==> config.mk <==
export PLATFORM = ihp-sg13g2
export DESIGN_NAME = mvm_arb_sched
export DESIGN_NICKNAME = d
export VERILOG_FILES = /design/src/rtl/mvm_arb_sched.sv
export SDC_FILE = /design/constraint.sdc
export NUM_CORES = 1
export LEC_CHECK = 0
export ABC_AREA = 1
export BUFFER_PORTS_ARGS = -buffer_cell sg13g2_buf_2
export CAP_MARGIN = 5
export CORE_UTILIZATION = 62
export CTS_CLUSTER_DIAMETER = 50
export DETAILED_ROUTE_END_ITERATION = 16
export PLACE_DENSITY = 0.87
export REMOVE_ABC_BUFFERS = 1
export SYNTH_ARGS = -nofsm -noshare
export SYNTH_HDL_FRONTEND = slang
export SYNTH_SLANG_ARGS = --single-unit
==> constraint.sdc <==
create_clock -name i_clk_mvmArb -period 5.3 [get_ports i_clk_mvmArb]
set_input_delay 0.265 -clock i_clk_mvmArb [delete_from_list [all_inputs] [get_ports i_clk_mvmArb]]
set_output_delay 0.265 -clock i_clk_mvmArb [all_outputs]
set_load 0.1 [all_outputs]
==> src/rtl/mvm_arb_sched.sv <==
// Two-requester round-robin sequencer for a shared MVM engine; optional busy watchdog via `define MVM_ARB_TIMEOUT_EN.
// Latency: request sampled in IDLE -> grant and o_mvm_start 1 cycle later; o_done 1 cycle after the engine's busy falling edge.
// Backpressure: requests are level-held until o_done; at most one job in flight, with at least one IDLE cycle between jobs.
module mvm_arb_sched #(
   parameter int CNT_W   = 24,
   parameter int TIMEOUT = 1024
) (
   input  logic             i_clk_mvmArb,
   input  logic             i_rst_mvmArb,
   input  logic [1:0]       i_req,
   output logic [1:0]       o_gnt,
   output logic [1:0]       o_done,
   output logic             o_sel,
   output logic             o_mvm_start,
   input  logic             i_mvm_isAcc,
   output logic             o_busy,
   output logic [CNT_W-1:0] o_cycles,
   output logic             o_timeout
);

   typedef enum logic [2:0] {IDLE, START, WAIT_HI, WAIT_LO, DONE} state_t;

   localparam logic [CNT_W-1:0] CNT_MAX = '1;

   state_t           state;
   logic             ptr;
   logic [CNT_W-1:0] cnt;
   logic [CNT_W-1:0] cnt_inc;
   logic             winner;
   logic             wd_hit;

   // The watchdog limit must be representable in the job counter.
   if (TIMEOUT < 1 || longint'(TIMEOUT) > (longint'(1) << CNT_W) - 1) begin : g_bad_timeout
      $error("mvm_arb_sched: TIMEOUT out of range for CNT_W");
   end

   assign cnt_inc = (cnt == CNT_MAX) ? cnt : cnt + CNT_W'(1);
   assign winner  = (i_req == 2'b11) ? ptr : i_req[1];

`ifdef MVM_ARB_TIMEOUT_EN
   assign wd_hit = (cnt_inc == CNT_W'(TIMEOUT));
`else
   assign wd_hit = 1'b0;
`endif

   always_ff @(posedge i_clk_mvmArb) begin
      if (i_rst_mvmArb) begin
         state       <= IDLE;
         ptr         <= 1'b0;
         cnt         <= '0;
         o_gnt       <= 2'b00;
         o_done      <= 2'b00;
         o_sel       <= 1'b0;
         o_mvm_start <= 1'b0;
         o_busy      <= 1'b0;
         o_cycles    <= '0;
         o_timeout   <= 1'b0;
      end else begin
         o_mvm_start <= 1'b0;
         o_done      <= 2'b00;
         o_timeout   <= 1'b0;
         case (state)
            IDLE: begin
               if (|i_req) begin
                  state       <= START;
                  o_gnt       <= winner ? 2'b10 : 2'b01;
                  o_sel       <= winner;
                  ptr         <= ~winner;
                  cnt         <= '0;
                  o_mvm_start <= 1'b1;
                  o_busy      <= 1'b1;
               end
            end
            START: begin
               state <= WAIT_HI;
               cnt   <= cnt_inc;
            end
            WAIT_HI, WAIT_LO: begin
               cnt <= cnt_inc;
               // Natural completion wins over a watchdog hit in the same cycle.
               if (state == WAIT_LO && !i_mvm_isAcc) begin
                  state    <= DONE;
                  o_done   <= o_gnt;
                  o_cycles <= cnt_inc;
               end else if (wd_hit) begin
                  state     <= DONE;
                  o_done    <= o_gnt;
                  o_timeout <= 1'b1;
                  o_cycles  <= cnt_inc;
               end else if (state == WAIT_HI && i_mvm_isAcc) begin
                  state <= WAIT_LO;
               end
            end
            DONE: begin
               state  <= IDLE;
               o_gnt  <= 2'b00;
               o_busy <= 1'b0;
            end
            default: begin
               state  <= IDLE;
               o_gnt  <= 2'b00;
               o_busy <= 1'b0;
            end
         endcase
      end
   end

endmodule

==> ihp-sg13g2_excerpts/config.mk <==
# Some lines of ihp-sg13g2/config.mk
# A value set with ?= is a default, which the design's own settings replace.
export DONT_USE_CELLS += \
sg13g2_lgcp_1 \
sg13g2_sighold \
sg13g2_slgcp_1 \
sg13g2_dfrbp_2
export IO_PLACER_V ?= Metal2
export IO_PLACER_H ?= Metal3
export MIN_ROUTING_LAYER    ?= Metal2
export MAX_ROUTING_LAYER    ?= Metal5
==> ihp-sg13g2_excerpts/tech.lef <==
# Some lines of ihp-sg13g2/lef/sg13g2_tech.lef
LAYER Metal2
  TYPE ROUTING ;
  DIRECTION VERTICAL ;
  PITCH 0.48 ;
  WIDTH 0.20 ;
END Metal2
LAYER Metal3
  TYPE ROUTING ;
  DIRECTION HORIZONTAL ;
  PITCH 0.42 ;
  WIDTH 0.20 ;
END Metal3
LAYER Metal4
  TYPE ROUTING ;
  DIRECTION VERTICAL ;
  PITCH 0.48 ;
  WIDTH 0.20 ;
END Metal4
LAYER Metal5
  TYPE ROUTING ;
  DIRECTION HORIZONTAL ;
  PITCH 0.42 ;
  WIDTH 0.20 ;
END Metal5
# Some lines of ihp-sg13g2/lef/sg13g2_stdcell.lef
SITE CoreSite
  CLASS CORE ;
  SIZE 0.48 BY 3.78 ;
END CoreSite
==> ihp-sg13g2_excerpts/setRC.tcl <==
# Some lines of ihp-sg13g2/setRC.tcl
# kohm/um and pF/um, for estimates until the routed wires are extracted.
set_layer_rc -layer Metal2 -resistance 2.53519E-03 -capacitance 1.69121E-04
set_layer_rc -layer Metal3 -resistance 1.54329E-03 -capacitance 1.82832E-04
set_layer_rc -layer Metal4 -resistance 6.31424E-04 -capacitance 1.66454E-04
set_layer_rc -layer Metal5 -resistance 6.84051E-04 -capacitance 8.57431E-05
set_wire_rc -signal -resistance 2.07259E-03 -capacitance 1.73072E-04
set_wire_rc -clock -resistance 2.48603E-03 -capacitance 1.44812E-04
==> ihp-sg13g2_excerpts/cells.lib <==
/* An excerpt, not the whole library; the values are those that the flow read. Cells: for some kinds
   of gate, the type with the most total area after synthesis (run 1). It also covers part of the
   worst setup path after layout (run 1). Delay tables are given for some arcs of that path. Further
   tables are examples, with their first few index points only. Other cells, attributes and tables
   are omitted. */
/* ihp-sg13g2/lib/sg13g2_stdcell_typ_1p20V_25C.lib */
library (sg13g2_stdcell_typ_1p20V_25C) {
  delay_model : table_lookup;
  capacitive_load_unit (1,pf);
  leakage_power_unit : "1pW";
  time_unit : "1ns";
  voltage_unit : "1V";
  input_threshold_pct_fall : 50;
  input_threshold_pct_rise : 50;
  nom_temperature : 25;
  nom_voltage : 1.2;
  output_threshold_pct_fall : 50;
  output_threshold_pct_rise : 50;
  slew_lower_threshold_pct_fall : 20;
  slew_lower_threshold_pct_rise : 20;
  slew_upper_threshold_pct_fall : 80;
  slew_upper_threshold_pct_rise : 80;
  operating_conditions (sg13g2_stdcell_typ_1p20V_25C) {
    process : 1;
    temperature : 25;
    voltage : 1.2;
  }
  power_lut_template (POWER_7x7ds1) {
    variable_1 : input_transition_time;
    variable_2 : total_output_net_capacitance;
  }
  lu_table_template (TIMING_DELAY_7x7ds1) {
    variable_1 : input_net_transition;
    variable_2 : total_output_net_capacitance;
  }
  power_lut_template (passive_POWER_7x1ds1) {
    variable_1 : input_transition_time;
  }
  cell (sg13g2_buf_1) {
    area : 7.2576;
    pin (X) {
      direction : "output";
      function : "A";
      timing () {
        related_pin : "A";
        timing_sense : positive_unate;
        timing_type : combinational;
        cell_fall (TIMING_DELAY_7x7ds1) {
          index_1 ("0.0186, 0.0966, 0.174, 0.3294, 0.6408, 1.263, 2.5074");
          index_2 ("0.001, 0.0234, 0.039, 0.0648, 0.108, 0.18, 0.3");
          values ( \
            "0.0526983, 0.107891, 0.142774, 0.200168, 0.296146, 0.455843, 0.722237", \
            "0.0854813, 0.142136, 0.177085, 0.234525, 0.330515, 0.491617, 0.756459", \
            "0.105421, 0.163464, 0.198522, 0.256115, 0.352066, 0.511884, 0.778005", \
            "0.132725, 0.194589, 0.229552, 0.287209, 0.383192, 0.54323, 0.809102", \
            "0.16867, 0.237272, 0.27227, 0.32979, 0.425438, 0.585066, 0.851331", \
            "0.212305, 0.292907, 0.329177, 0.387075, 0.482603, 0.641712, 0.908017", \
            "0.262584, 0.362418, 0.402889, 0.463657, 0.559591, 0.719389, 0.985341" \
          );
        }
      }
    }
    pin (A) {
      direction : "input";
      capacitance : 0.00226339;
      rise_capacitance : 0.00229273;
      fall_capacitance : 0.00223405;
    }
  }
  cell (sg13g2_dfrbpq_1) {
    area : 48.9888;
    cell_leakage_power : 510.516;
    pin (Q) {
      direction : "output";
      function : "IQ";
    }
    pin (CLK) {
      direction : "input";
      capacitance : 0.00276968;
      rise_capacitance : 0.00296935;
      fall_capacitance : 0.00253673;
      internal_power () {
        rise_power (passive_POWER_7x1ds1) {
          index_1 ("0.0186, 0.0966");
          values ( \
            "0.0110468, 0.0106605" \
          );
        }
      }
    }
    pin (D) {
      direction : "input";
      capacitance : 0.00141962;
      rise_capacitance : 0.00140953;
      fall_capacitance : 0.00142972;
    }
    pin (RESET_B) {
      direction : "input";
      capacitance : 0.00508666;
      rise_capacitance : 0.00509659;
      fall_capacitance : 0.00507838;
    }
    ff (IQ,IQN) {
      clear : "RESET_B'";
      clocked_on : "CLK";
      next_state : "D";
    }
  }
  cell (sg13g2_nand2_1) {
    area : 7.2576;
    cell_leakage_power : 81.2456;
    pin (Y) {
      direction : "output";
      function : "!(A*B)";
      timing () {
        related_pin : "A";
        timing_sense : negative_unate;
        timing_type : combinational;
        cell_fall (TIMING_DELAY_7x7ds1) {
          index_1 ("0.0186, 0.0966, 0.174, 0.3294, 0.6408, 1.263, 2.5074");
          index_2 ("0.001, 0.0234, 0.039, 0.0648, 0.108, 0.18, 0.3");
          values ( \
            "0.0301493, 0.124142, 0.187883, 0.29313, 0.469409, 0.762919, 1.25192", \
            "0.0529312, 0.165599, 0.230177, 0.335584, 0.511926, 0.805905, 1.2946", \
            "0.0657727, 0.201198, 0.27019, 0.377409, 0.55381, 0.84744, 1.33675", \
            "0.083334, 0.257155, 0.338092, 0.455491, 0.636576, 0.930417, 1.41947", \
            "0.108238, 0.339725, 0.442995, 0.58445, 0.789091, 1.09727, 1.58804", \
            "0.142924, 0.458353, 0.594399, 0.778627, 1.03151, 1.38982, 1.91688", \
            "0.191579, 0.617376, 0.80621, 1.05328, 1.38733, 1.84044, 2.47157" \
          );
        }
      }
      internal_power () {
        related_pin : "B";
        rise_power (POWER_7x7ds1) {
          index_1 ("0.0186, 0.0966, 0.174");
          index_2 ("0.001, 0.0234");
          values ( \
            "0.00191815, 0.00206323", \
            "0.00176814, 0.00192937", \
            "0.00188254, 0.00186873" \
          );
        }
      }
    }
    pin (A) {
      direction : "input";
      capacitance : 0.00288593;
      rise_capacitance : 0.00292764;
      fall_capacitance : 0.00284422;
    }
    pin (B) {
      direction : "input";
      capacitance : 0.00297812;
      rise_capacitance : 0.00309603;
      fall_capacitance : 0.0028602;
    }
  }
  cell (sg13g2_nor2_1) {
    area : 7.2576;
    cell_leakage_power : 82.9235;
    pin (Y) {
      direction : "output";
      function : "!(A+B)";
    }
    pin (A) {
      direction : "input";
      capacitance : 0.00304068;
      rise_capacitance : 0.00301218;
      fall_capacitance : 0.00306918;
    }
    pin (B) {
      direction : "input";
      capacitance : 0.00291906;
      rise_capacitance : 0.00299277;
      fall_capacitance : 0.00284534;
    }
  }
  cell (sg13g2_o21ai_1) {
    area : 9.072;
    cell_leakage_power : 126.64;
    pin (Y) {
      direction : "output";
      function : "!((A1+A2)*B1)";
    }
    pin (A1) {
      direction : "input";
      capacitance : 0.00337155;
      rise_capacitance : 0.00346418;
      fall_capacitance : 0.00327892;
    }
    pin (A2) {
      direction : "input";
      capacitance : 0.0033406;
      rise_capacitance : 0.00352754;
      fall_capacitance : 0.00315366;
    }
    pin (B1) {
      direction : "input";
      capacitance : 0.00320963;
      rise_capacitance : 0.00329962;
      fall_capacitance : 0.00311964;
    }
  }
}
# ---- Yosys cells after proc, flatten, opt, wreduce, memory -nomap -nowiden
# Cells that the tools add are included.
dict set report totals {
  output_inout_bits 32
  regBits 59
  word_cells 52
  in_bits 5
}
dict set report op_classes {
  n_mux 15
  addsub 1
  reduce_logical 15
  eq_ne 7
  bitwise_logic 5
}
# op n
set ops {}
lappend ops {{2-to-1 mux 24 bit} 3}
lappend ops {{one-hot mux 24 bit (2 select lines)} 1}
lappend ops {{adder 24 x 1 -> 24 bit (second input constant)} 1}
lappend ops {{== test 24 bit (second input constant)} 1}
lappend ops {{AND reduction 2 bit} 5}
lappend ops {{2-to-1 mux 3 bit} 3}
lappend ops {{one-hot mux 3 bit (3 select lines)} 1}
lappend ops {{== test 3 x 2 -> 1 bit (second input constant)} 2}
lappend ops {{OR reduction 2 bit} 3}
lappend ops {{OR reduction 3 bit} 2}
lappend ops {{inverter 1 bit} 5}
lappend ops {{2-to-1 mux 2 bit} 2}
lappend ops {{one-hot mux 2 bit (2 select lines)} 1}
lappend ops {{== test 3 x 1 -> 1 bit (second input constant)} 1}
lappend ops {{zero test 3 bit} 1}
lappend ops {{2-to-1 mux 1 bit} 3}
lappend ops {{!= test 3 bit (second input constant)} 1}
lappend ops {{== test 2 bit (second input constant)} 1}
lappend ops {{logical AND 1 bit} 2}
lappend ops {{!= test 2 bit (second input constant)} 1}
lappend ops {{one-hot mux 1 bit (2 select lines)} 1}
lappend ops {{nonzero test 2 bit} 1}
lappend ops {{zero test 1 bit} 1}

# ---- Depth between registers and ports, before layout
# Gate-level depths: netlist (run 1).
dict set report depth {
  word_depth 5
  depth_mapped 14
  ltp_nobuf 14
}

# ---- Worst setup path after synthesis (run 1)
# Ideal clock, no wire load.
dict set report synth_timing {
  path_kind {flip-flop to flip-flop}
  from {register cnt[0]}
  to {register cnt[21]}
  path_stages_with_launch 15
  required_ns 5.175
  n_path_buf 0
  arrival_ns 1.783
  path_slack_ns 3.392
  period_less_slack_ns 1.908
  cell_sequence {dfrbpq_1 -> nand3_1 -> nor3_2 -> nand4_1 -> nor3_2 -> nand4_1 -> nor3_2 -> nand2_2 -> nor2_2 -> nand2_2 -> inv_2 -> nand2_2 -> nand2_2 -> nand2_2 -> a21oi_2}
}
dict set report synth_between {
  elab_chain_cells 3
  word_cells_on_any_way 4
  cone_classes {add/sub (1); eq/ne (1); mux (2)}
}
# item line
set synth_rtl {}
lappend synth_rtl {{start: declaration} 27} ;# logic [CNT_W-1:0] cnt;
lappend synth_rtl {{start signal: assignment} 76} ;# cnt <= cnt_inc;
lappend synth_rtl {{start signal: assignment} 79} ;# cnt <= cnt_inc;
lappend synth_rtl {{adder 24 x 1 -> 24 bit / == test 24 bit (equally long branches)} 37} ;# assign cnt_inc = (cnt == CNT_MAX) ? cnt : cnt + CNT_W'(1);
lappend synth_rtl {{2-to-1 mux 24 bit *} 37}
lappend synth_rtl {{one-hot mux 24 bit (2 select lines) *} 62} ;# case (state)
# Every way passes the cells marked *; elsewhere a longest branch is shown, timed or not.
# A chain may end at the register's enable or synchronous reset.

# ---- Final worst setup path (run 1)
dict set report layout_timing {
  from {register cnt[0]}
  to {register cnt[13]}
}
# The elaborated chain is that of the path after synthesis.

# ---- Use of the excerpt's cells after synthesis (run 1)
# cell_type n area_um2
set synth_cell_usage {}
lappend synth_cell_usage {dfrbpq_1 59 2890.3}
lappend synth_cell_usage {nand2_1 60 435.5}
lappend synth_cell_usage {o21ai_1 38 344.7}
lappend synth_cell_usage {nor2_1 46 333.8}
lappend synth_cell_usage {buf_1 14 101.6}
lappend synth_cell_usage {{types not in the excerpt (23)} 137 1302.7}
lappend synth_cell_usage {{all cells} 354 5408.7}

# ---- Cell delays on the worst setup path of the routed design (run 1)
# Loads are pin plus wire capacitance. Wire resistance can move a delay away from a plain table lookup.
dict set report layout_launch {
  path_kind {flip-flop to flip-flop}
  launch_clock_arrival_ns 0.3311
}
# cell_type arc edges input_wire_delay_ns in_slew_ns load_pF cell_delay_ns out_arrival_ns
set layout_arcs {}
lappend layout_arcs {dfrbpq_1 CLK->Q rise->rise 0.0000 0.0306 0.0210 0.2204 0.5515}
lappend layout_arcs {nand3_1 A->Y rise->fall 0.0000 0.0925 0.0206 0.1967 0.7483}
lappend layout_arcs {nor3_2 C->Y fall->rise 0.0002 0.1925 0.0184 0.1752 0.9236}
lappend layout_arcs {nand4_1 A->Y rise->fall 0.0002 0.1643 0.0298 0.3492 1.2731}
lappend layout_arcs {nor3_2 C->Y fall->rise 0.0007 0.3519 0.0132 0.1782 1.4520}
lappend layout_arcs {nand4_1 A->Y rise->fall 0.0001 0.1564 0.0078 0.1579 1.6101}
lappend layout_arcs {nor4_2 D->Y fall->rise 0.0001 0.1347 0.0212 0.2203 1.8304}
lappend layout_arcs {nand2_2 A->Y rise->fall 0.0002 0.2353 0.0094 0.0963 1.9269}
lappend layout_arcs {nor2_2 B->Y fall->rise 0.0001 0.0714 0.0445 0.1840 2.1109}
lappend layout_arcs {inv_4 A->Y rise->fall 0.0011 0.1977 0.0163 0.0608 2.1729}
lappend layout_arcs {buf_1 A->X fall->fall 0.0002 0.0438 0.0281 0.1293 2.3023}
lappend layout_arcs {nand2b_1 B->Y fall->rise 0.0002 0.0929 0.0132 0.0951 2.3975}
lappend layout_arcs {nand2_1 A->Y rise->fall 0.0001 0.0769 0.0058 0.0705 2.4681}
lappend layout_arcs {a21oi_1 A1->Y fall->rise 0.0000 0.0561 0.0039 0.0769 2.5450}
dict set report layout_capture {
  arrival_ns 2.5451
  required_ns 5.5077
  path_slack_ns 2.9626
}

==> results by group, run 1 <==
Status
  – Status: finished, violations left
  – Violated checks: max-fanout violations

Floorplanning
  – Starting density of the core: 0.640
  – Die area: between 0.015 and 0.02 mm^2
  – Ports: 37
  – Core region area: between 0.008 and 0.009 mm^2
  – Rows: 24
  – Die Wd: approximately 130 um
  – Well tap count: 0
  – Die H: approximately 130 um

Layout
  – Final nets: approximately 480
  – Share of layout cells above drive strength 1: 0.150
  – Final Instance Area: about 0.0066 mm^2
  – Filler cells: around 360
  – Synth-to-layout area growth: 21.6%
  – Diode count: 0
  – Post-Layout Cell Count: 474

STA
  – Setup violators final: 0
  – Slew Viols, Final: 0
  – Worst slew pin tran: approximately 350 ps
  – Final worst path period need: between 2000 and 2500 ps
  – Unrepaired setup endpoints after global routing: false
  – Max Freq: 428 MHz
  – Tcrit/Tclk final: 0.441
  – Clk_skew: around 11 ps
  – Max-fanout violation count: 1
  – Setup TNS: 0 ps
  – Worst slew margin: 0.860
  – Fin. Hold Viols: 0

Power
  – Pwr Total: 1.19 mW
  – Power per cell area: 181 mW/mm^2
  – Pleak: between 150 and 200 nW
  – Maximum VDD drop: about 0.0022 V

Global routing
  – First-pass GRT wire length: around 15000 um
  – Grt Metal3 use: 0.117
  – Initial antenna violation count: 0
  – Largest net degree at the start of global routing: 17
  – GR peak layer: Metal2
  – GRT Util Overall: 0.0842
  – Metal4 track demand over resource: 0.00404
  – Vias in the first global route: 2539
  – GRT Residual Overflow: 0
  – GR Util Metal2: 0.230

Logic synthesis
  – Top cells by area, synth: dfrbpq_1 53%, nand2_1 8.1%, o21ai_1 6.4%, nor2_1 6.2%, a21oi_1 6.0%
  – Distinct cells, synth: 28
  – Synth cell count leaders: 60 x nand2_1, 59 x dfrbpq_1, 46 x nor2_1
  – Count leader, synth: nand2_1
  – Sequential-to-total area share from yosys stat: 0.534
  – Syn avg cell area: about 15 um^2
  – Synthesized flop and latch total: just under 60
  – Yosys warns: 1
  – Post-synth top flop: dfrbpq_1
  – Yosys top cell area share: 0.534
  – Cell taking the most area after synthesis: dfrbpq_1
  – Synth Cell Area: roughly 0.0054 mm^2
  – Cells after synthesis: 354

Detailed routing
  – Drt pass-1 iters: 4
  – Drt wl/cell: between 15 and 20 um
  – DR DRC count: 0
  – Number of vias per cell: between 5 and 6
  – Routed Wire Length: 9260 um
  – Initial DRC Count: approximately 160
  – Post-route ant nets: 0
  – Via count of the routed design: 2546

Clocking
  – Clock root buffer: buf_4
  – Max clock buf depth: 2
  – CTS tree: built
  – Num CTS Buffers: 17
  – Cts hold-fix bufs: 0
  – Clock-pin slew on the worst setup and hold paths: 30 ps
  – CTS resizes: 0
  – Total clock sinks: 59
  – Skew-Pair Late Insertion Delay: around 340 ps
  – Setup Buffers After CTS: 0
  – H-tree depth: 4

Placement
  – Final RePlAce weighted congestion: 0.459
  – I/O Buffers: 35
  – Post-DP Area: between 0.006 and 0.007 mm^2
  – Dpl cells: 452
  – HPWL Detailed: a little over 7000 um

Setup path
  – Crit Path Max Fanout: 8
  – Startpoint class of the critical path: flop
  – Critical Path RT: 5510 ps
  – Worst Path Buf+Inv: 2
  – Crit Path Class: flop to flop
  – Slowest stage cell on the critical path: nand4_1
  – Max incr delay on CP: roughly 350 ps
  – Crit path max-delay family: simple AND/OR/NAND/NOR gates
  – Worst Path Arrival: approximately 2600 ps
  – Worst-path cell chain: nand3_1 -> nor3_2 -> nand4_1 -> nor3_2 -> nand4_1 -> nor4_2 -> nand2_2 -> nor2_2 -> inv_4 -> buf_1 -> nand2b_1 -> nand2_1 -> a21oi_1
  – CP Capture Type: flop

Worst hold path
  – Min-delay worst type: primary input to flop

Run
  – Max_cap viols: 0
## cells in the final DEF, fill, tap and decap left out
cell type,Yosys,final
o21ai_1,38,38
xor2_1,6,6
dfrbpq_1,59,59
buf_2,1,35
buf_8,1,16
a221oi_1,1,1
nand4_1,5,5
inv_4,1,1
nor3_2,4,4
a21oi_2,2,2
nand2b_1,8,8
inv_1,28,33
nor3_1,12,12
buf_4,1,1
and2_1,4,4
nor2b_1,4,4
nand2_2,8,8
buf_1,14,22
nor2_1,46,46
xnor2_1,5,5
inv_2,1,1
tielo,1,1
nor4_2,1,1
a21oi_1,36,36
nand2_1,60,60
tiehi,1,59
nand3_1,4,4
nor2_2,2,2
## kinds of logic after synthesis
logic type / after synthesis / synth area share
AND/OR/NAND/NOR: 158 / 0.242
AO/OA/AOI/OAI: 77 / 0.132
flip-flops: 59 / 0.534
other: 2 / 0.00268
buffers and inverters: 47 / 0.0590
XOR/XNOR: 11 / 0.0295
## final cells by class
| class | instances | area [um^2] | area share |
|---|---|---|---|
| clock inverters | 5 | 27.2 | 0.00414 |
| multi-input cells | 246 | 2180 | 0.332 |
| clock buffers | 17 | 392 | 0.0596 |
| repair buffers | 57 | 477 | 0.0726 |
| flip-flops and latches | 59 | 2890 | 0.439 |
| tie cells | 60 | 435 | 0.0662 |
| inverters | 30 | 171 | 0.0259 |
## worst reg2reg max path, delay by kind of cell, from the launching register on
family                 cells  stage delay, ps
buffers and inverters      2             190
DFF                        1             220
and+or+nand+nor           10            1740
AOI/OAI and AO/OA          1              80
## where the power goes
group          internal, mW  switching [mW]
registers             0.646          0.0113
logic                0.0366           0.141
clock network         0.230           0.126
## per-layer routing
| metal | wire, um | part of all wire |
|---|---|---|
| Metal2 | 5150 | 0.56 |
| Metal3 | 3660 | 0.40 |
| Metal4 | 452 | 0.049 |
| Metal5 | 0 | 0 |
## flip-flops by register name (all words and copies together) (netlist names)
signal,cells
o_cycles,24
o_busy,1
state,3
o_sel,1
o_mvm_start,1
ptr,1
o_done,2
o_gnt,2
cnt,24
## through the flow
step           setup WS, ps  hold slack (ps)  utilization
6_report               2960             77.5        0.779
5_1_grt                2660             59.9        0.779
4_1_cts                2980             77.1        0.779
3_5_place_dp           3000              288        0.729
3_3_place_gp           3120              286        0.729
2_1_floorplan          3330              273            -
## path summary, 6_finish.rpt
check	from	to	slack, ps	cells after the start
max reg2reg	cnt[0]	cnt[13]	2960	13
min	i_rst_mvmArb	o_busy	80	2
min reg2reg	o_gnt[0]	o_done[0]	300	1
max	cnt[0]	cnt[13]	2960	13
No activity file was read; power rests on OpenSTA's default activity.
==> run 2, diff against run 1 <==
--- a/config.mk
+++ b/config.mk
@@ -5,13 +5,13 @@
 export SDC_FILE = /design/constraint.sdc
 export NUM_CORES = 1
 export LEC_CHECK = 0
-export ABC_AREA = 1
+export ABC_AREA = 0
 export BUFFER_PORTS_ARGS = -buffer_cell sg13g2_buf_2
 export CAP_MARGIN = 5
-export CORE_UTILIZATION = 62
+export CORE_UTILIZATION = 59
 export CTS_CLUSTER_DIAMETER = 50
 export DETAILED_ROUTE_END_ITERATION = 16
-export PLACE_DENSITY = 0.87
+export PLACE_DENSITY = 0.82
 export REMOVE_ABC_BUFFERS = 1
 export SYNTH_ARGS = -nofsm -noshare
 export SYNTH_HDL_FRONTEND = slang
==> constraint.sdc (replaced) <==
create_clock -name i_clk_mvmArb -period 2.4 [get_ports i_clk_mvmArb]
set_input_delay 0.12 -clock i_clk_mvmArb [delete_from_list [all_inputs] [get_ports i_clk_mvmArb]]
set_output_delay 0.12 -clock i_clk_mvmArb [all_outputs]
set_load 0.1 [all_outputs]
==> results by group, run 2 <==
Logic synthesis
  – Yosys top cell area share: 0.474 (-0.0603)
  – Syn avg cell area: 15.8 um^2 (+3.4%)
  – Xor and xnor area share after synthesis: 0.0214 (-0.00809)
  – Synth cell count leaders: 59 x dfrbpq_1, 44 x nor2_1, 39 x o21ai_1
  – Sequential-to-total area share from yosys stat: 0.474 (-0.0603)
  – Cell taking the most area after synthesis: dfrbpq_1
  – Top cells by area, synth: dfrbpq_1 47%, o21ai_1 5.8%, a21oi_1 5.5%, nor2_1 5.2%, nor3_1 3.6%
  – Mux contribution to synthesized area: 0 (unchanged)
  – Synthesized flop and latch total: 59 (unchanged)
  – Largest family of logic cells by synthesized area: simple AND/OR/NAND/NOR gates
  – Compound-gate portion of the synthesized area: 0.141 (+0.00888)
  – Simple-gate area share of the yosys netlist: 0.290 (+0.0483)
  – Yosys warns: 1 (unchanged)
  – Post-synth top flop: dfrbpq_1
  – Synth Cell Area: 0.00610 mm^2 (+13%)
  – Count leader, synth: dfrbpq_1
  – Cells after synthesis: 386 (+9.0%)
  – Distinct cells, synth: 35 (+25%)

Setup path
  – Startpoint class of the critical path: flop
  – Critical Path RT: 2600 ps (-2910 ps)
  – Register-to-Register Path Depth: 7 (-6)
  – Worst Path Arrival: 1970 ps (-580 ps)
  – CP Capture Type: flop
  – Crit Path Max Fanout: 8 (unchanged)
  – Worst r2r dst: o_cycles[4]
  – Worst reg2reg path startpoint: cnt[13]
  – Crit Path Class: flop to flop
  – Reg2reg setup slack: 630 ps (-2340 ps)

Layout
  – Sequential cell area: 0.00289 mm^2 (unchanged)
  – Synth-to-layout area growth: 17.2%
  – Final Instance Area: 0.00714 mm^2 (+8.6%)
  – Share of layout cells above drive strength 1: 0.138 (-0.0117)
  – Multi-input combinational cell area: 0.00276 mm^2 (+26%)
  – Most frequent cells in the layout: 59 x dfrbpq_1, 59 x tiehi, 44 x nor2_1
  – Top flop regs: cnt x24, o_cycles x24, state x3
  – Final nets: 509 (+6.9%)
  – End-of-flow core utilization: 0.718 (-0.0609)
  – Diode count: 0 (unchanged)
  – Filler cells: 480 (+34%)

STA
  – Clk_skew: 8.14 ps (-2.57 ps)
  – Worst slew margin: 0.867 (+0.00740)
  – Final worst path period need: 1770 ps (-564 ps)
  – Unrepaired setup endpoints after global routing: false
  – Slew Viols, Final: 0 (unchanged)
  – Tcrit/Tclk final: 0.739 (+0.298)
  – Setup TNS: 0 ps (unchanged)
  – Max-fanout violation count: 1 (unchanged)
  – Worst slew pin tran: 333 ps (-18.6 ps)
  – Setup violators final: 0 (unchanged)
  – Max Freq: 564 MHz (+32%)
  – Fin. Hold Viols: 0 (unchanged)

Clocking
  – CTS tree: built
  – Max clock buf depth: 2 (unchanged)
  – Setup Buffers After CTS: 0 (unchanged)
  – H-tree depth: 4 (unchanged)
  – Clock root buffer: buf_4
  – Skew-Pair Late Insertion Delay: 330 ps (about the same)
  – Clock-pin slew on the worst setup and hold paths: 30 ps (about the same)
  – Num CTS Buffers: 17 (unchanged)
  – Total clock sinks: 59 (unchanged)

Placement
  – HPWL Detailed: 8490 um (+17%)
  – Post-DP Area: 0.00671 mm^2 (+8.9%)
  – I/O Buffers: 35 (unchanged)
  – Final RePlAce weighted congestion: 0.455 (-0.83%)

Floorplanning
  – Die Wd: 137 um (+6.4%)
  – Rows: 26 (+8.3%)
  – Die area: 0.0187 mm^2 (+13%)
  – Core region area: 0.00995 mm^2 (+18%)
  – Starting density of the core: 0.612 (-0.0278)
  – Ports: 37 (unchanged)
  – Well tap count: 0 (unchanged)
  – Die H: 137 um (+6.4%)

Detailed routing
  – Metal3 WL: 4770 um (+30%)
  – Via count of the routed design: 3053 (+20%)
  – Metal4 WL post-DR: 534 um (+18%)
  – Drt pass-1 iters: 4 (unchanged)
  – DR DRC count: 0 (unchanged)
  – Post-route ant nets: 0 (unchanged)
  – Drt wl/cell: 21.8 um (+12%)
  – Number of vias per cell: 6.02 (+12%)
  – Initial DRC Count: 199 (+25%)
  – WL Metal2: 5720 um (+11%)
  – Routed Wire Length: 11100 um (+20%)

Global routing
  – GRT Util Overall: 0.0860 (+0.00181)
  – Initial antenna violation count: 0 (unchanged)
  – Vias in the first global route: 2953 (+16%)
  – GRT Residual Overflow: 0 (unchanged)
  – Largest net degree at the start of global routing: 17 (unchanged)
  – First-pass GRT wire length: 17800 um (+17%)

Worst hold path
  – HP Start: i_mvm_isAcc
  – Min-delay worst type: primary input to flop
  – WHS Endpoint: state[0]
  – Hold Path Stages: 3 (+1)

Run
  – Max_cap viols: 0 (unchanged)

Power
  – Power per cell area: 337 mW/mm^2 (+86%)
  – Pwr Total: 2.41 mW (+100%)
  – Maximum VDD drop: 0.00276 V (+27%)
  – Pleak: 209 nW (+36%)

Status
  – Violated checks: max-fanout violations
  – Status: finished, violations left
[run 2: cells by family after synthesis]
family	count (synthesis)
other	2
flip-flops	59
XOR/XNOR	9
AND/OR/NAND/NOR	187
AO/OA/AOI/OAI	89
buffers and inverters	40
[run 2: worst max path at each step]
stage | startpoint | end | cells after the start
after floorplan | cnt[0] | o_cycles[15] | 5
after global placement | cnt[0] | o_cycles[2] | 8
after detailed placement | cnt[13] | o_cycles[4] | 7
after CTS | cnt[13] | o_cycles[4] | 7
after global routing | cnt[0] | o_cycles[4] | 8
final | cnt[13] | o_cycles[4] | 7
[run 2: worst max-delay path: stages, from the launching register on]
cell and delay [ps]:
dfrbpq_1 250, nand4_1 280, or4_1 250, nor3_2 210, buf_1 220, buf_1 230, nor4_1 100, nor3_1 100
[run 2: through the flow]
step	hold WS, ps	cells	worst slack, ps
finish	20.5	507	626
global route	11.6	507	506
CTS	2.56	507	666
detailed placement	281	484	677
global placement	272	484	714
floorplan	173	418	271
[run 2: layout make-up]
type / count / area share
flip-flops and latches: 59 / 0.405
multi-input cells: 285 / 0.387
repair buffers: 67 / 0.0785
tie cells: 60 / 0.0610
clock buffers: 17 / 0.0549
inverters: 14 / 0.0107
clock inverters: 5 / 0.00381
[run 2: report_power, final]
| part | total (mW) | switching [mW] | internal, mW |
|---|---|---|---|
| clock network | 0.792 | 0.285 | 0.507 |
| registers | 1.38 | 0.0125 | 1.37 |
| logic | 0.233 | 0.175 | 0.0581 |
[run 2: metal layers]
layer | up-vias | global-route usage | part of all wire
Metal1 | 1589 | - | -
Metal2 | 1368 | 0.222 | 0.52
Metal3 | 92 | 0.132 | 0.43
Metal4 | 4 | 0 | 0.048
Metal5 | - | 0 | 0.0033
[run 2: what timing repair did]
| action | in CTS | in global routing |
|---|---|---|
| resized for setup | 0 | 0 |
| hold buffers | 1 | 0 |
| hold endpoints to repair | 4 | 0 |
==> run 3, diff against run 2 <==
--- a/config.mk
+++ b/config.mk
@@ -8,10 +8,10 @@
 export ABC_AREA = 0
 export BUFFER_PORTS_ARGS = -buffer_cell sg13g2_buf_2
 export CAP_MARGIN = 5
-export CORE_UTILIZATION = 59
+export CORE_UTILIZATION = 53
 export CTS_CLUSTER_DIAMETER = 50
 export DETAILED_ROUTE_END_ITERATION = 16
-export PLACE_DENSITY = 0.82
+export PLACE_DENSITY = 0.78
 export REMOVE_ABC_BUFFERS = 1
 export SYNTH_ARGS = -nofsm -noshare
 export SYNTH_HDL_FRONTEND = slang
==> constraint.sdc (replaced) <==
create_clock -name i_clk_mvmArb -period 1.62 [get_ports i_clk_mvmArb]
set_input_delay 0.081 -clock i_clk_mvmArb [delete_from_list [all_inputs] [get_ports i_clk_mvmArb]]
set_output_delay 0.081 -clock i_clk_mvmArb [all_outputs]
set_load 0.1 [all_outputs]
==> results by group, run 3 (synthesis gave the netlist of run 2 again) <==
Status
  – Violated checks: max-fanout violations
  – Status: finished, violations left

Detailed routing
  – Post-route ant nets: 0 (unchanged)
  – Routed Wire Length: 11400 um (+3.1%)
  – Initial DRC Count: 199 (unchanged)
  – Drt pass-1 iters: 4 (unchanged)
  – DR DRC count: 0 (unchanged)
  – Number of vias per cell: 5.89 (-2.1%)
  – Drt wl/cell: 21.7 um (-0.48%)
  – Via count of the routed design: 3094 (+1.3%)

Placement
  – I/O Buffers: 35 (unchanged)
  – Post-DP Area: 0.00682 mm^2 (+1.6%)
  – Final RePlAce weighted congestion: 0.455 (+0.13%)
  – Setup WS pre-CTS: 152 ps (-525 ps)
  – HPWL Detailed: 8590 um (+1.2%)
  – Dpl cells: 498 (+2.9%)

Power
  – Maximum VDD drop: 0.00730 V (+160%)
  – Net Sw Frac: 0.197 (+0.000680)
  – Combinational share of power: 0.099 (+0.002)
  – Pleak: 275 nW (+31%)
  – Sw Pwr: 704 uW (+49%)
  – Clock group share of total power: 0.329 (about the same)
  – Sequential Power Share: 0.572 (-0.002)
  – Power per cell area: 490 mW/mm^2 (+45%)
  – P_int: 2.87 mW (+49%)

Setup path
  – Worst Path Arrival: 1680 ps (-290 ps)
  – Most common cell on crit path: buf_1
  – Crit Path Class: flop to flop
  – Max incr delay on CP: 250 ps (-30 ps)
  – CP Capture Type: flop
  – Worst-path cell chain: nand4_1 -> buf_1 -> buf_1 -> nor4_2 -> nor2b_1 -> nor4_1 -> nor3_2
  – Crit Path Max Fanout: 7 (-1)
  – Startpoint class of the critical path: flop
  – Slowest stage cell on the critical path: dfrbpq_1
  – Critical Path RT: 1820 ps (-780 ps)
  – Register-to-Register Path Depth: 7 (unchanged)

STA
  – Clk_skew: 4.00 ps (-4.14 ps)
  – Fin. Hold Viols: 0 (unchanged)
  – Tcrit/Tclk final: 0.912 (+0.173)
  – Setup violators final: 0 (unchanged)
  – Final worst path period need: 1480 ps (-296 ps)
  – Worst slew pin tran: 389 ps (+55.9 ps)
  – Max Freq: 677 MHz (+20%)
  – Max-fanout violation count: 1 (unchanged)
  – Final setup margin: 142 ps (-484 ps)
  – Unrepaired setup endpoints after global routing: false
  – Setup TNS: 0 ps (unchanged)
  – Worst slew margin: 0.845 (-0.0223)
  – Slew Viols, Final: 0 (unchanged)

Run
  – Max_cap viols: 0 (unchanged)

Floorplanning
  – Starting density of the core: 0.541 (-0.0719)
  – Die area: 0.0202 mm^2 (+8.4%)
  – Well tap count: 0 (unchanged)
  – Rows: 28 (+7.7%)
  – Die Wd: 142 um (+4.1%)
  – Die H: 142 um (+4.1%)
  – Core region area: 0.0113 mm^2 (+13%)
  – Ports: 37 (unchanged)

Global routing
  – GRT Util Overall: 0.0824 (-0.00356)
  – Largest net degree at the start of global routing: 17 (unchanged)
  – GRT Residual Overflow: 0 (unchanged)
  – First-pass GRT wire length: 18800 um (+5.7%)
  – Initial antenna violation count: 0 (unchanged)
  – Vias in the first global route: 3190 (+8.0%)

Layout
  – Final Instance Area: 0.00730 mm^2 (+2.2%)
  – Sequential cell area: 0.00289 mm^2 (unchanged)
  – End-of-flow core utilization: 0.647 (-0.0704)
  – Final nets: 527 (+3.5%)
  – Multi-input combinational cell area: 0.00276 mm^2 (unchanged)
  – Post-Layout Cell Count: 525 (+3.6%)
  – Most frequent cells in the layout: 59 x dfrbpq_1, 59 x tiehi, 44 x nor2_1
  – Synth-to-layout area growth: 19.7%
  – Filler cells: 626 (+30%)
  – Share of layout cells above drive strength 1: 0.141 (+0.00289)
  – Diode count: 0 (unchanged)
  – Top flop regs: cnt x24, o_cycles x24, state x3

Clocking
  – Skew-Pair Late Insertion Delay: 330 ps (about the same)
  – CTS resizes: 0 (unchanged)
  – H-tree depth: 4 (unchanged)
  – CTS tree: built
  – Num CTS Buffers: 17 (unchanged)
  – Total clock sinks: 59 (unchanged)
  – Clock root buffer: buf_4
  – Clock-pin slew on the worst setup and hold paths: 30 ps (about the same)
  – Max clock buf depth: 2 (unchanged)

Worst hold path
  – Min-delay worst type: primary input to flop
  – Hold Path Stages: 4 (+1)
## run 3: changes by cell type in the layout (fill, tap and decap cells not counted), sizes merged
cell / change
dlygate4sd3: +2
buf: +16
## run 3: repair_timing
item	CTS	global route
hold buffers	3	0
hold endpoints to repair	4	0
setup buffers	0	2
setup endpoints to repair	0	1
## run 3: power by group through the flow
| stage | sequential [mW] | combinational (mW) | clock [mW] |
|---|---|---|---|
| final | 2.05 | 0.354 | 1.18 |
| after floorplan | 2.16 | 0.145 | 0 |
| after CTS | 2.04 | 0.350 | 1.20 |
| after global routing | 2.05 | 0.386 | 1.28 |
| after detailed placement | 2.06 | 0.344 | 0 |
| after global placement | 2.06 | 0.338 | 0 |
## run 3: area by class of cell
class | count | area share
clock inverters | 5 | 0.00373
multi-input cells | 285 | 0.378
repair buffers | 85 | 0.0982
tie cells | 60 | 0.0597
flip-flops and latches | 59 | 0.396
clock buffers | 17 | 0.0537
inverters | 14 | 0.0104
## run 3: path summary, 6_finish.rpt
check / slack (ps) / end / start
max reg2reg: 140 / o_cycles[11] / cnt[1]
min: 20 / o_gnt[0] / i_req[1]
min reg2reg: 290 / o_done[0] / o_gnt[0]
max: 140 / o_cycles[11] / cnt[1]
## run 3: through the flow
| step | total power [mW] | hold WS [ps] |
|---|---|---|
| after global placement | 2.40 | 272 |
| final | 3.58 | 16.6 |
| after global routing | 3.71 | 1.30 |
| after detailed placement | 2.41 | 273 |
| after CTS | 3.60 | 6.59 |
| after floorplan | 2.30 | 134 |
## run 3: worst max-delay path, delay by kind of cell, from the launching register on
kind / cells / cell delay, ps
flops: 1 / 250
simple gates: 5 / 750
buf+inv: 2 / 360
## run 3: per-layer routing
layer	up-vias	wire, um	GRT usage
Metal4	0	517	0.00208
Metal3	91	4790	0.126
Metal5	-	0	0
Metal1	1626	-	-
Metal2	1377	6100	0.211
